==> src/rtl/ps2_rx.sv <==
// ps2_rx: PS/2 device-to-host serial receiver.
// Synchronises and glitch-filters the raw PS/2 pins and deserialises 11-bit frames
// (start, 8 data bits LSB first, odd parity, stop). It emits one byte per good frame.
//
// Optional feature macro: PS2_RX_TIMEOUT_EN
//   When defined, a frame is abandoned if TIMEOUT_CYCLES clk cycles pass between filtered
//   falling edges. When undefined, no counter is built and TIMEOUT_CYCLES is only range-checked.
//
// Ports:
//   clk_i       system clock
//   rst_ni      asynchronous active-low reset
//   ps2_clk_i   raw PS/2 clock pin (async, idle high)
//   ps2_data_i  raw PS/2 data pin (async, idle high)
//   data_o      last good received byte, held until the next good frame
//   valid_o     one-cycle pulse: data_o updated
//   error_o     one-cycle pulse: frame discarded (parity/stop/timeout)
//   busy_o      high while a frame is in progress
module ps2_rx #(
  parameter int unsigned SYNC_STAGES    = 2,
  parameter int unsigned FILTER_LEN     = 8,
  parameter int unsigned TIMEOUT_CYCLES = 50000
) (
  input  logic       clk_i,
  input  logic       rst_ni,
  input  logic       ps2_clk_i,
  input  logic       ps2_data_i,
  output logic [7:0] data_o,
  output logic       valid_o,
  output logic       error_o,
  output logic       busy_o
);

  localparam int unsigned FCW = (FILTER_LEN < 2) ? 1 : $clog2(FILTER_LEN);

  typedef logic [7:0] byte_t;

  typedef enum logic [1:0] {
    IDLE   = 2'd0,
    DATA   = 2'd1,
    PARITY = 2'd2,
    STOP   = 2'd3
  } state_t;

  // Parameter range checks at elaboration.
  if (SYNC_STAGES < 2 || FILTER_LEN < 1 || TIMEOUT_CYCLES < 2) begin : g_bad_param
    $error("ps2_rx: SYNC_STAGES>=2, FILTER_LEN>=1 and TIMEOUT_CYCLES>=2 are required");
  end

  // Pin synchronisers; both reset to the idle-high level.
  logic [SYNC_STAGES-1:0] clk_sync;
  logic [SYNC_STAGES-1:0] data_sync;
  logic                   clk_s;
  logic                   data_s;

  always_ff @(posedge clk_i or negedge rst_ni) begin
    if (!rst_ni) begin
      clk_sync  <= '1;
      data_sync <= '1;
    end else begin
      clk_sync  <= {clk_sync[SYNC_STAGES-2:0], ps2_clk_i};
      data_sync <= {data_sync[SYNC_STAGES-2:0], ps2_data_i};
    end
  end

  assign clk_s  = clk_sync[SYNC_STAGES-1];
  assign data_s = data_sync[SYNC_STAGES-1];

  // Glitch filter: flip only after FILTER_LEN consecutive samples that disagree.
  logic           filt;
  logic           filt_q;
  logic [FCW-1:0] filt_cnt;
  logic           fall_c;

  always_ff @(posedge clk_i or negedge rst_ni) begin
    if (!rst_ni) begin
      filt     <= 1'b1;
      filt_q   <= 1'b1;
      filt_cnt <= '0;
    end else begin
      filt_q <= filt;
      if (clk_s == filt) begin
        filt_cnt <= '0;
      end else if (filt_cnt == FCW'(FILTER_LEN - 1)) begin
        filt     <= clk_s;
        filt_cnt <= '0;
      end else begin
        filt_cnt <= filt_cnt + FCW'(1);
      end
    end
  end

  assign fall_c = filt_q & ~filt;

  // Frame FSM state and registered outputs.
  state_t     state;
  state_t     state_d;
  byte_t      shift;
  byte_t      shift_d;
  logic [2:0] bit_cnt;
  logic [2:0] bit_cnt_d;
  logic       par_ok;
  logic       par_ok_d;
  byte_t      data_d;
  logic       valid_d;
  logic       error_d;
  logic       timeout_c;

`ifdef PS2_RX_TIMEOUT_EN
  localparam int unsigned TOW = $clog2(TIMEOUT_CYCLES);

  logic [TOW-1:0] to_cnt;

  // Inter-edge watchdog, idle outside a frame; a fall in the expiry cycle takes priority.
  assign timeout_c = (state != IDLE) && !fall_c && (to_cnt == TOW'(TIMEOUT_CYCLES - 1));

  always_ff @(posedge clk_i or negedge rst_ni) begin
    if (!rst_ni) begin
      to_cnt <= '0;
    end else if (fall_c || state == IDLE || timeout_c) begin
      to_cnt <= '0;
    end else begin
      to_cnt <= to_cnt + TOW'(1);
    end
  end
`else
  assign timeout_c = 1'b0;
`endif

  always_ff @(posedge clk_i or negedge rst_ni) begin
    if (!rst_ni) begin
      state   <= IDLE;
      shift   <= '0;
      bit_cnt <= '0;
      par_ok  <= 1'b0;
      data_o  <= 8'h00;
      valid_o <= 1'b0;
      error_o <= 1'b0;
      busy_o  <= 1'b0;
    end else begin
      state   <= state_d;
      shift   <= shift_d;
      bit_cnt <= bit_cnt_d;
      par_ok  <= par_ok_d;
      data_o  <= data_d;
      valid_o <= valid_d;
      error_o <= error_d;
      busy_o  <= (state_d != IDLE);
    end
  end

  // Next-state: advances on a filtered falling edge, or aborts on timeout.
  always_comb begin
    state_d   = state;
    shift_d   = shift;
    bit_cnt_d = bit_cnt;
    par_ok_d  = par_ok;
    data_d    = data_o;
    valid_d   = 1'b0;
    error_d   = 1'b0;

    if (fall_c) begin
      unique case (state)
        IDLE: begin
          // A high data bit here is a spurious edge, not a start bit.
          if (!data_s) begin
            state_d   = DATA;
            bit_cnt_d = 3'd0;
          end
        end
        DATA: begin
          shift_d   = {data_s, shift[7:1]};
          bit_cnt_d = bit_cnt + 3'd1;
          if (bit_cnt == 3'd7) begin
            state_d = PARITY;
          end
        end
        PARITY: begin
          par_ok_d = ^{shift, data_s};
          state_d  = STOP;
        end
        STOP: begin
          if (data_s && par_ok) begin
            data_d  = shift;
            valid_d = 1'b1;
          end else begin
            error_d = 1'b1;
          end
          state_d = IDLE;
        end
        default: state_d = IDLE;
      endcase
    end else if (timeout_c) begin
      state_d   = IDLE;
      bit_cnt_d = 3'd0;
      error_d   = 1'b1;
    end
  end

endmodule

==> config.mk <==
export PLATFORM = asap7
export DESIGN_NAME = ps2_rx
export DESIGN_NICKNAME = d
export VERILOG_FILES = /design/src/rtl/ps2_rx.sv
export SDC_FILE = /design/constraint.sdc
export NUM_CORES = 1
export LEC_CHECK = 0
export BUFFER_PORTS_ARGS = -buffer_cell BUFx2_ASAP7_75t_R
export CORE_UTILIZATION = 30
export CORNER = TC
export CTS_CLUSTER_SIZE = 14
export DETAILED_ROUTE_END_ITERATION = 10
export PLACE_DENSITY = 0.45
export SYNTH_ARGS = -nofsm -noshare
export SYNTH_HDL_FRONTEND = slang
export SYNTH_SLANG_ARGS = --single-unit
==> constraint.sdc <==
# times in ps, capacitances in fF
create_clock -name clk_i -period 340 [get_ports clk_i]
set_clock_uncertainty 5 [all_clocks]
set_input_delay 17 -clock clk_i [delete_from_list [all_inputs] [get_ports clk_i]]
set_output_delay 17 -clock clk_i [all_outputs]
set_load 5 [all_outputs]
### Yosys cells after proc, flatten, opt, wreduce, memory -nomap -nowiden

Index checks and enable logic that the tools add are counted.

| operators by class | value |
|---|---|
| $add $sub $neg | 2 |
| eq/ne operators | 7 |
| mux-type cells | 15 |
| bitwise operators | 3 |
| reduce and logical (&&, ||, !) cells | 10 |

Operators with widths:

| cell | count |
|---|---|
| $mux W3 | 4 |
| $reduce_xor A9 Y1 | 1 |
| $pmux W2 S4 | 1 |
| $add A3 B1 Y3 const B | 2 |
| $eq A3 B3 Y1 const B | 2 |
| $mux W1 | 6 |
| $mux W2 | 3 |
| $pmux W3 S2 | 1 |
| $reduce_and A2 Y1 | 3 |
| $reduce_and A3 Y1 | 2 |
| $eq A2 B2 Y1 const B | 2 |
| $reduce_bool A2 Y1 | 2 |
| $eq A2 B1 Y1 const B | 1 |
| $logic_not A2 Y1 | 1 |
| $ne A2 B2 Y1 const B | 1 |
| $not A1 Y1 | 2 |
| $and A1 B1 Y1 | 1 |
| $eq A1 B1 Y1 | 1 |
| $logic_and A1 B1 Y1 | 1 |

| storage, ports and cells | value |
|---|---|
| bits in registers | 34 |
| logic and storage cells | 50 |

### Depth between registers and ports, before layout

Gate-level depths: netlist (run 1).

| logic depth | value |
|---|---|
| depth in word-level cells | 5 |
| depth in mapped cells | 8 |

### Least setup slack after synthesis (run 1)

OpenSTA, ideal clock, no wires.

| path | value |
|---|---|
| kind | reg2reg |
| from | reg filt |
| to | reg data_o[6] |
| arrival time | 235.4 ps |
| data required time | 316.2 ps |
| setup slack | 80.8 ps |
| stages on the path, launching flop included | 9 |
| buffers on the path | 3 |
| path through | DFFASRHQNx1 BUFx12f INVx8 OR4x1 OR3x1 BUFx6f BUFx12f NAND2x2 OA21x2 |

| on the way | value |
|---|---|
| longest elaborated chain between the ends | 3 |

RTL lines:

| element | line | text |
|---|---|---|
| start, declared | 69 | `logic filt;` |
| start signal, assigned | 84 | `filt <= clk_s;` |
| $not A1 Y1 | 92 | `assign fall_c = filt_q & ~filt;` |
| $and A1 B1 Y1 | 92 |  |
| $reduce_and A3 Y1 (no source line) | -- |  |
| end signal, assigned | 144 | `data_o <= data_d;` |
| end, declared | 27 | `output logic [7:0] data_o,` |

No other way between the ends.
A chain may end at the register's enable or synchronous reset.

### Worst setup path after layout (run 1)

| path | value |
|---|---|
| from | reg filt |
| to | reg data_o[4] |

The elaborated chain is that of the path after synthesis.

==> results of run 1 <==
[placed cells by master (no fill, tap or decap)]
cell / count
XNOR2x1_ASAP7_75t_R: 1
AOI21x1_ASAP7_75t_R: 2
TIEHIx1_ASAP7_75t_R: 34
OR5x1_ASAP7_75t_R: 1
AND2x2_ASAP7_75t_R: 2
NAND2x1_ASAP7_75t_R: 19
OA211x2_ASAP7_75t_R: 3
DFFASRHQNx1_ASAP7_75t_R: 34
XOR2x2_ASAP7_75t_R: 2
OR4x1_ASAP7_75t_R: 1
OAI21x1_ASAP7_75t_R: 2
INVx1_ASAP7_75t_R: 30
BUFx8_ASAP7_75t_R: 3
INVx8_ASAP7_75t_R: 1
AO21x1_ASAP7_75t_R: 2
AO32x1_ASAP7_75t_R: 1
AND4x2_ASAP7_75t_R: 3
OA21x2_ASAP7_75t_R: 20
NAND2x2_ASAP7_75t_R: 1
BUFx3_ASAP7_75t_R: 1
NOR2x1_ASAP7_75t_R: 1
XNOR2x2_ASAP7_75t_R: 7
OR3x1_ASAP7_75t_R: 3
AND3x1_ASAP7_75t_R: 2
AOI211x1_ASAP7_75t_R: 1
BUFx2_ASAP7_75t_R: 26
[worst max-delay path, cell delays in order, from the launching register on]
cell	delay (ps)
DFFASRHQNx1_ASAP7_75t_R	106
INVx8_ASAP7_75t_R	13
OR4x1_ASAP7_75t_R	39
OR3x1_ASAP7_75t_R	30
BUFx3_ASAP7_75t_R	36
NAND2x1_ASAP7_75t_R	19
OA21x2_ASAP7_75t_R	23
[layout make-up]
class                      count  area, µm²  area share (%)
sequential                    34       12.9            45.7
multi-input combinational     74       8.02            28.4
clock buffer                   8      0.889            3.15
tie                           34       1.49            5.27
timing repair buffer          22       1.62            5.73
tap                           64       1.87            6.61
inverter                      31       1.46            5.17
[path summary, 6_finish.rpt]
path	from	to	slack, ps
max reg2reg	filt	data_o[4]	48
min	rst_ni	busy_o	-0.07
max	filt	data_o[4]	48
min in group clk_i	ps2_clk_i	clk_sync[0]	8
max in group asynchronous	rst_ni	data_sync[0]	255
min reg2reg	clk_sync[0]	clk_sync[1]	41
[per-layer routing]
| layer | up-vias | wire [µm] | share of wire, % | GRT usage (%) |
|---|---|---|---|---|
| M7 | - | 0 | 0 | 0 |
| M6 | 0 | 0 | 0 | 0 |
| M5 | 0 | 11 | 3.2 | 1.56 |
| M4 | 12 | 24 | 7.1 | 1.96 |
| M3 | 49 | 155 | 46 | 7.06 |
| M2 | 759 | 148 | 44 | 9.32 |
| M1 | 528 | - | - | - |
[stage by stage]
step	utilization, %	cell area, µm²	power (mW)	std cells
after CTS	37.3	28.2	0.431	267
after detailed placement	35.5	26.8	0.348	252
after global routing	37.3	28.2	0.446	267
after floorplan	-	24.7	0.337	178
final	37.3	28.2	0.428	267
after global placement	35.5	26.8	0.346	252
[logic make-up (layout without fill, tap and decap cells)]
kind of cell              Yosys count  after routing  synth area share [%]
buffers and inverters              36             61                  9.79
DFF                                34             34                  55.5
and+or+nand+nor                    33             33                  13.2
AOI/OAI and AO/OA                  31             31                  14.3
xor gates and xnor gates           10             10                  6.97
other                               1             34                 0.188
[where the power goes]
part,leakage [nW],internal [mW],switching [mW]
Sequential,5.60,0.137,0.0342
Combinational,11.6,0.101,0.0734
Clock,1.06,0.0443,0.0384
Total,18.3,0.282,0.146
[state kept, by name, indices dropped and copies added (netlist names)]
name and cells:
par_ok 1, state 2, filt_cnt 3, filt_q 1, valid_o 1, error_o 1
clk_sync 2, shift 8, data_o 8, bit_cnt 3, busy_o 1, data_sync 2
filt 1
==> out/results.md, run 1 <==
• **final critical-path share of the clock period** 85.9%
• **via count of the first global-routing pass** 1257
• **GR Util All Layers** 4.01%
• **setup-violating endpoint count in the final report** 0
• **final RePlAce weighted congestion** 0.548
• **antenna diode count** 0
• **area added between synthesis and finish** 21.5%
• **post-DP HPWL** 236 µm
• **largest net degree at the start of global routing** 35
• **first-pass GRT wire length** 574 µm
• **row count** 32
• **minimum period implied by the final worst setup slack** 292 ps
• **classification of the worst-slack hold path** in -> async
• **depth of the worst register-to-register path** 6
• **accumulated negative setup slack** 0 ps
• **Post-Syn Area** 23.2 µm²
• **synth top area cells** DFFASRHQNx1_ASAP7_75t_R, OA21x2_ASAP7_75t_R, NAND2x1_ASAP7_75t_R
• **# clock sinks** 34
• **average size of a mapped cell** 0.160 µm²
• **flip-flop and latch count after synthesis** 34
• **CTS tree** done
• **count of nets after finishing** 206
• **library cell used as clock root buffer** BUFx2_ASAP7_75t_R
• **first-pass iteration count of the detailed router** 3
• **total power density per cell area** 15200 nW/µm²
• **post-layout worst setup margin** 48.0 ps
• **DRT Wirelength** 340 µm
• **mean number of vias per cell** 5.05
• **top post-synthesis cells by count** DFFASRHQNx1_ASAP7_75t_R, INVx1_ASAP7_75t_R, OA21x2_ASAP7_75t_R
• **die outline area** 117 µm²
• **number of gates resized after cts** 0
• **Pleak** 18.3 nW
• **VDD IR-drop max** 4.12 mV
• **final hold violation count** 1
• **Initial Util** 30.7%
• **number of distinct standard cells referenced by the synthesized netlist** 26
• **clock slew at reported path FFs** 30 ps
• **type of element capturing the critical path** register
• **violations in the final reports** negative hold slack
• **startpoint-to-endpoint class of the critical path** reg -> reg
• **Data required, critical path** 371 ps
• **final slew viol count** 0
• **maximum count of clock buffers along a single path** 2
• **FILL cells** 388
• **core area** 75.6 µm²
• **sequential-to-total area share from yosys stat** 55.5%
• **I/O pin count** 15
• **pin slew with the least headroom to its limit** 163 ps
• **# Max-Cap Violations** 0
• **Yosys top cell by area** DFFASRHQNx1_ASAP7_75t_R
• **later-pin clock latency in the skew report** 51 ps
• **cell count after synthesis** 145
• **die boundary height** 10.8 µm
• **count of port buffers added during placement** 14
• **Worst slew margin** 49.0%
• **Async S/R FF share, synth** 100%
• **most used flip-flop cell after synthesis** DFFASRHQNx1_ASAP7_75t_R
• **die boundary width** 10.8 µm
• **Arrival @ worst endpoint** 323 ps
• **number of hold buffers added after CTS** 7
• **DR DRC count** 0
• **Num CTS Buffers** 5
• **type of origin of the critical path** register
• **number of warning messages in the yosys log** 1
• **post-CTS repair timing setup buffer count** 0
• **first-iteration detailed-routing DRC count** 5
• **pre-CTS setup slack** 55.0 ps
• **count of H-tree levels built during CTS** 2
• **proportion of layout cells with a drive suffix above 1** 34.0%
• **total vias in the final route** 1348
• **Max Fanout on Critical Path** 17
• **post-DR wirelength/cell** 1.27 µm
• **result of the run** complete, but fails checks
• **grt total ovfl** 0
• **final-layout worst hold slack** -0.0696 ps
• **maximum clock frequency** 3420 MHz
• **area share of the leading cell type in the synthesized netlist** 55.5%
• **RSZ-0062 raised after global routing** no
• **most repeated cell in the gate-level netlist after synthesis** DFFASRHQNx1_ASAP7_75t_R
• **count of nets left with antenna violations after detail routing** 0
Power figures use the tool's default switching activity.
==> run 2, diff against run 1 <==
PLACE_DENSITY = 0.46   (was 0.45)
SKIP_LAST_GASP = 1   (was default)
clock period = 251 ps   (was 340 ps; I/O delays follow)
==> run 2 against run 1 <==
- the run ends with negative setup slack unresolved
- final cell count grew 7.1%
- global-route usage grew 0.16 points
- count of clock-buffer cells in the layout is the same
- combinational power grew 55%
- critical path type unchanged
- largest power group unchanged
- highest routed layer unchanged
==> out/results.md, run 2 (synthesis gave the netlist of run 1 again) <==
• **final critical-path share of the clock period** 102%, was 85.9%
• **total cell area at the placement stage** 27.6 µm², was 26.8 µm²
• **row count** 32, unchanged
• **Worst slew margin** 71.7%, was 49.0%
• **first-pass GRT wire length** 605 µm, was 574 µm
• **I/O pin count** 15, unchanged
• **depth of the worst register-to-register path** 6, unchanged
• **r2r endpoint** data_o[6], was data_o[4]
• **mean number of vias per cell** 5.02, was 5.05
• **post-DP HPWL** 252 µm, was 236 µm
• **largest net degree at the start of global routing** 19, was 35
• **RSZ-0062 raised after global routing** yes, was no
• **total power** 0.605 mW, was 0.428 mW
• **biggest regs** data_o (8), shift (8), unchanged
• **count of port buffers added during placement** 14, unchanged
• **final design area excluding fillers** 29.9 µm², was 28.2 µm²
• **post-layout worst setup margin** -4.90 ps, was 48.0 ps
• **Arrival @ worst endpoint** 286 ps, was 323 ps
• **CTS tree** done, unchanged
• **Reg2Reg Setup Slack** -5 ps, was 48 ps
• **via count of the first global-routing pass** 1366, was 1257
• **total vias in the final route** 1435, was 1348
• **proportion of layout cells with a drive suffix above 1** 39.6%, was 34.0%
• **origin of the critical flop-to-flop path** filt, unchanged
• **Pleak** 21.2 nW, was 18.3 nW
• **Placed Cells incl. Taps** 260, was 252
• **grt total ovfl** 0, unchanged
• **die outline area** 117 µm², unchanged
• **# clock sinks** 34, unchanged
• **final hold violation count** 0, was 1
• **classification of the worst-slack hold path** in -> async, unchanged
• **result of the run** complete, but fails checks, unchanged
• **DR DRC count** 0, unchanged
• **VDD IR-drop max** 5.15 mV, was 4.12 mV
• **startpoint-to-endpoint class of the critical path** reg -> reg, unchanged
• **final slew viol count** 0, unchanged
• **core area** 75.6 µm², unchanged
• **pin slew with the least headroom to its limit** 90.6 ps, was 163 ps
• **maximum clock frequency** 3910 MHz, was 3420 MHz
• **clock slew at reported path FFs** 31 ps, was 30 ps
• **Max Fanout on Critical Path** 8, was 17
• **count of nets left with antenna violations after detail routing** 0, unchanged
• **type of element capturing the critical path** register, unchanged
• **violations in the final reports** negative setup slack, was negative hold slack
• **first-pass iteration count of the detailed router** 2, was 3
• **Data required, critical path** 281 ps, was 371 ps
• **Num CTS Buffers** 5, unchanged
• **antenna diode count** 0, unchanged
• **most used cells in the layout excluding fill and tap cells** DFFASRHQNx1_ASAP7_75t_R, TIEHIx1_ASAP7_75t_R, BUFx2_ASAP7_75t_R, was DFFASRHQNx1_ASAP7_75t_R, TIEHIx1_ASAP7_75t_R, INVx1_ASAP7_75t_R
• **DRT Wirelength** 361 µm, was 340 µm
• **type of origin of the critical path** register, unchanged
• **die boundary height** 10.8 µm, unchanged
• **Initial Util** 30.7%, unchanged
• **final cell count without fillers** 286, was 267
• **GR Util All Layers** 4.18%, was 4.01%
• **setup-violating endpoint count in the final report** 6, was 0
• **area added between synthesis and finish** 28.9%, was 21.5%
• **Critical Path Sink** data_o[6], was data_o[4]
• **# Max-Cap Violations** 0, unchanged
• **count of nets after finishing** 225, was 206
• **maximum count of clock buffers along a single path** 2, unchanged
• **total power density per cell area** 20200 nW/µm², was 15200 nW/µm²
• **post-DR wirelength/cell** 1.26 µm, was 1.27 µm
• **library cell used as clock root buffer** BUFx2_ASAP7_75t_R, unchanged
• **minimum period implied by the final worst setup slack** 256 ps, was 292 ps
• **count of H-tree levels built during CTS** 2, unchanged
• **source of the critical timing path** filt, unchanged
• **die boundary width** 10.8 µm, unchanged
• **later-pin clock latency in the skew report** 51 ps, about the same
• **final RePlAce weighted congestion** 0.545, was 0.548
• **first-iteration detailed-routing DRC count** 15, was 5
-- run 2: cell types whose count changed in the layout (fill, tap and decap cells not counted), sizes merged --
cell / before / now
BUF: 30 / 49
-- run 2: worst max-delay path, cell delays in order, from the launching register on --
cell and delay (ps):
DFFASRHQNx1_ASAP7_75t_R 85, INVx8_ASAP7_75t_R 11, OR4x1_ASAP7_75t_R 39, OR3x1_ASAP7_75t_R 35
BUFx6f_ASAP7_75t_R 25, NAND2x2_ASAP7_75t_R 14, OA21x2_ASAP7_75t_R 22
-- run 2: power breakdown --
part           internal (mW)  switching (mW)  total (mW)  leakage [nW]
Clock                 0.0601          0.0526       0.113          1.06
Sequential             0.186          0.0372       0.223          5.60
Combinational          0.155           0.114       0.270          14.6
-- run 2: area by class of cell --
class	instances	area, µm²
well taps	64	1.87
tie cells	34	1.49
clock buffers	8	0.889
repair buffers	41	3.32
fillers	384	45.7
inverters	31	1.46
multi-input cells	74	8.02
flip-flops and latches	34	12.9
-- run 2: metrics by stage --
stage                     TNS (ps)  worst slack (ps)  hold WS (ps)  util, %
after global placement           0              3.41          13.1     36.6
after global routing         -66.9             -11.1          13.9     39.6
after detailed placement         0              2.18          13.1     36.6
after floorplan              -4.38             -4.38         -19.1        -
final                        -21.6             -4.90          14.8     39.6
after CTS                    -15.2             -3.19          15.1     39.1
-- run 2: worst min-delay path by stage --
stage	start	endpoint	slack, ps	depth (start not counted)
after detailed placement	ps2_clk_i	clk_sync[0]	13	1
final	rst_ni	error_o	15	5
after global placement	ps2_data_i	data_sync[0]	13	1
after global routing	rst_ni	error_o	14	5
after floorplan	rst_ni	clk_sync[0]	-19	0
after CTS	rst_ni	error_o	15	5
-- run 2: timing repair --
| item | 4_1_cts | 5_1_grt |
|---|---|---|
| pin swaps | 0 | 3 |
| setup buffers | 2 | 3 |
| resized for setup | 0 | 1 |
| hold buffers | 12 | 0 |
| cloned | 0 | 1 |
| endpoints found under the setup margin | 8 | 16 |
| hold endpoints to repair | 20 | 0 |
-- run 2: per-layer routing --
metal / wire length [µm] / global-route usage [%] / up-vias / part of all wire (%)
M7: 0 / 0 / - / 0
M6: 0 / 0 / 0 / 0
M5: 13 / 1.70 / 0 / 3.6
M4: 26 / 1.96 / 12 / 7.2
M3: 172 / 7.97 / 48 / 48
M2: 148 / 8.95 / 809 / 41
M1: - / - / 566 / -
==> run 3, diff against run 2 <==
ABC_CLOCK_PERIOD_IN_PS = 251   (was default)
HOLD_SLACK_MARGIN = 15.0   (was default)
==> run 3 against run 2 <==
- the flow still finishes with violations (negative setup slack)
- cell area grew 0.49%
- utilization is 0.19 points higher
- total power about the same
- first-iteration DRC count did not move
- via count increased by 0.91%
- sequential share of layout area decreased by 0.21 points
- highest routed layer unchanged
==> out/results.md, run 3 (synthesis gave the netlist of run 1 again) <==
• **result of the run** complete, but fails checks, unchanged
• **violations in the final reports** negative setup slack, unchanged
• **die boundary height** 10.8 µm, unchanged
• **core area** 75.6 µm², unchanged
• **first-iteration detailed-routing DRC count** 15, unchanged
• **Util after Layout** 39.8%, was 39.6%
• **total power** 0.606 mW, was 0.605 mW
• **crit-path leading delay family** simple AND/OR/NAND/NOR gates, unchanged
• **# clock sinks** 34, unchanged
• **WL M3** 173 µm, was 172 µm
• **first-pass GRT wire length** 605 µm, unchanged
• **grt total ovfl** 0, unchanged
• **final RePlAce weighted congestion** 0.545, unchanged
• **Pleak** 21.4 nW, was 21.2 nW
• **first-pass iteration count of the detailed router** 2, unchanged
• **minimum period implied by the final worst setup slack** 256 ps, about the same
• **CP max-delay cell** DFFASRHQNx1_ASAP7_75t_R, unchanged
• **area added between synthesis and finish** 29.5%, was 28.9%
• **clock slew at reported path FFs** 31 ps, about the same
• **library cell used as clock root buffer** BUFx2_ASAP7_75t_R, unchanged
• **antenna diode count** 0, unchanged
• **die outline area** 117 µm², unchanged
• **proportion of layout cells with a drive suffix above 1** 40.2%, was 39.6%
• **setup-violating endpoint count in the final report** 6, unchanged
• **combined buffer and inverter count along the critical path** 2, unchanged
• **most used cells in the layout excluding fill and tap cells** DFFASRHQNx1_ASAP7_75t_R, TIEHIx1_ASAP7_75t_R, BUFx2_ASAP7_75t_R, unchanged
• **final slew viol count** 0, unchanged
• **Arrival @ worst endpoint** 286 ps, about the same
• **mean number of vias per cell** 5.03, was 5.02
• **biggest regs** data_o (8), shift (8), unchanged
• **type of origin of the critical path** register, unchanged
• **final hold violation count** 0, unchanged
• **Data required, critical path** 281 ps, about the same
• **post-layout worst setup margin** -4.91 ps, was -4.90 ps
• **total vias in the final route** 1448, was 1435
• **# Max-Cap Violations** 0, unchanged
• **count of port buffers added during placement** 14, unchanged
• **CTS tree** done, unchanged
• **count of nets after finishing** 227, was 225
• **via count of the first global-routing pass** 1366, unchanged
• **RSZ-0062 raised after global routing** yes, unchanged
• **GR Util All Layers** 4.18%, unchanged
• **type of element capturing the critical path** register, unchanged
• **maximum count of clock buffers along a single path** 2, unchanged
• **top layer in use** M5, unchanged
• **VDD IR-drop max** 5.15 mV, about the same
• **classification of the worst-slack hold path** in -> reg, was in -> async
• **pin slew with the least headroom to its limit** 90.7 ps, was 90.6 ps
• **I/O pin count** 15, unchanged
• **critical path, cell by cell** INVx8 -> OR4x1 -> OR3x1 -> BUFx6f -> NAND2x2 -> OA21x2, unchanged
• **post-DP HPWL** 252 µm, unchanged
• **row count** 32, unchanged
• **post-DR wirelength/cell** 1.25 µm, was 1.26 µm
• **detailed-routing wirelength on M2** 148 µm, unchanged
• **Initial Util** 30.7%, unchanged
• **count of nets left with antenna violations after detail routing** 0, unchanged
• **stage delay of the slowest cell on the critical path** 85 ps, about the same
• **Num CTS Buffers** 5, unchanged
• **maximum clock frequency** 3910 MHz, about the same
• **routed wl M4** 26 µm, unchanged
• **later-pin clock latency in the skew report** 51 ps, about the same
• **count of H-tree levels built during CTS** 2, unchanged
• **largest net degree at the start of global routing** 19, unchanged
• **DR DRC count** 0, unchanged
• **die boundary width** 10.8 µm, unchanged
• **total power density per cell area** 20100 nW/µm², was 20200 nW/µm²
• **startpoint-to-endpoint class of the critical path** reg -> reg, unchanged
• **DRT Wirelength** 361 µm, unchanged
• **Max Fanout on Critical Path** 8, unchanged
• **final critical-path share of the clock period** 102%, about the same
• **Worst slew margin** 71.7%, about the same
[run 3: cell count changes in the layout (fill, tap and decap cells not counted), sizes merged]
| cell | change |
|---|---|
| BUF | +2 |
[run 3: repair_timing]
action | CTS | global route
setup buffers | 2 | 3
pin swaps | 0 | 3
hold endpoints to repair | 20 | 8
hold buffers | 12 | 2
gates resized for setup | 0 | 1
setup endpoints to repair | 8 | 16
gates cloned | 0 | 1
[run 3: area by class of cell]
| cell class | instances | area [µm²] |
|---|---|---|
| tie cells | 34 | 1.49 |
| multi-input cells | 74 | 8.02 |
| flip-flops and latches | 34 | 12.9 |
| inverters | 31 | 1.46 |
| fillers | 388 | 45.5 |
| clock buffers | 8 | 0.889 |
| well taps | 64 | 1.87 |
| repair buffers | 43 | 3.47 |
[run 3: final timing paths]
path | start | endpoint | slack, ps | depth (start not counted)
setup / recovery | filt | data_o[6] | -5 | 6
hold / removal | ps2_data_i | data_sync[0] | 20 | 5
setup reg to reg | filt | data_o[6] | -5 | 6
hold reg to reg | clk_sync[0] | clk_sync[1] | 40 | 1
max in group asynchronous | rst_ni | data_sync[0] | 143 | 6
min in group asynchronous | rst_ni | error_o | 30 | 6
[run 3: routing by layer]
metal	vias up	track usage (%)
M7	-	0
M4	12	1.96
M5	0	1.70
M3	48	7.97
M1	570	-
M6	0	0
M2	818	8.95
[run 3: stage by stage]
stage	std cells	hold slack [ps]	TNS [ps]	worst slack, ps	instance area, µm²
finish	288	20.4	-21.7	-4.91	30.1
global route	288	15.1	-66.9	-11.1	30.1
global placement	260	13.1	0	3.41	27.6
detailed placement	260	13.1	0	2.18	27.6
CTS	282	15.1	-15.2	-3.19	29.6
floorplan	178	-19.1	-4.38	-4.38	24.7
[run 3: where the power goes]
part           internal [mW]  switching [mW]  total [mW]
combinational          0.156           0.115       0.270
sequential             0.186          0.0372       0.223
clock                 0.0601          0.0526       0.113
[run 3: worst register-to-register path, stage delays in order (launching register included)]
cell and delay, ps:
DFFASRHQNx1_ASAP7_75t_R 85, INVx8_ASAP7_75t_R 11, OR4x1_ASAP7_75t_R 39, OR3x1_ASAP7_75t_R 35, BUFx6f_ASAP7_75t_R 25, NAND2x2_ASAP7_75t_R 18
OA21x2_ASAP7_75t_R 22
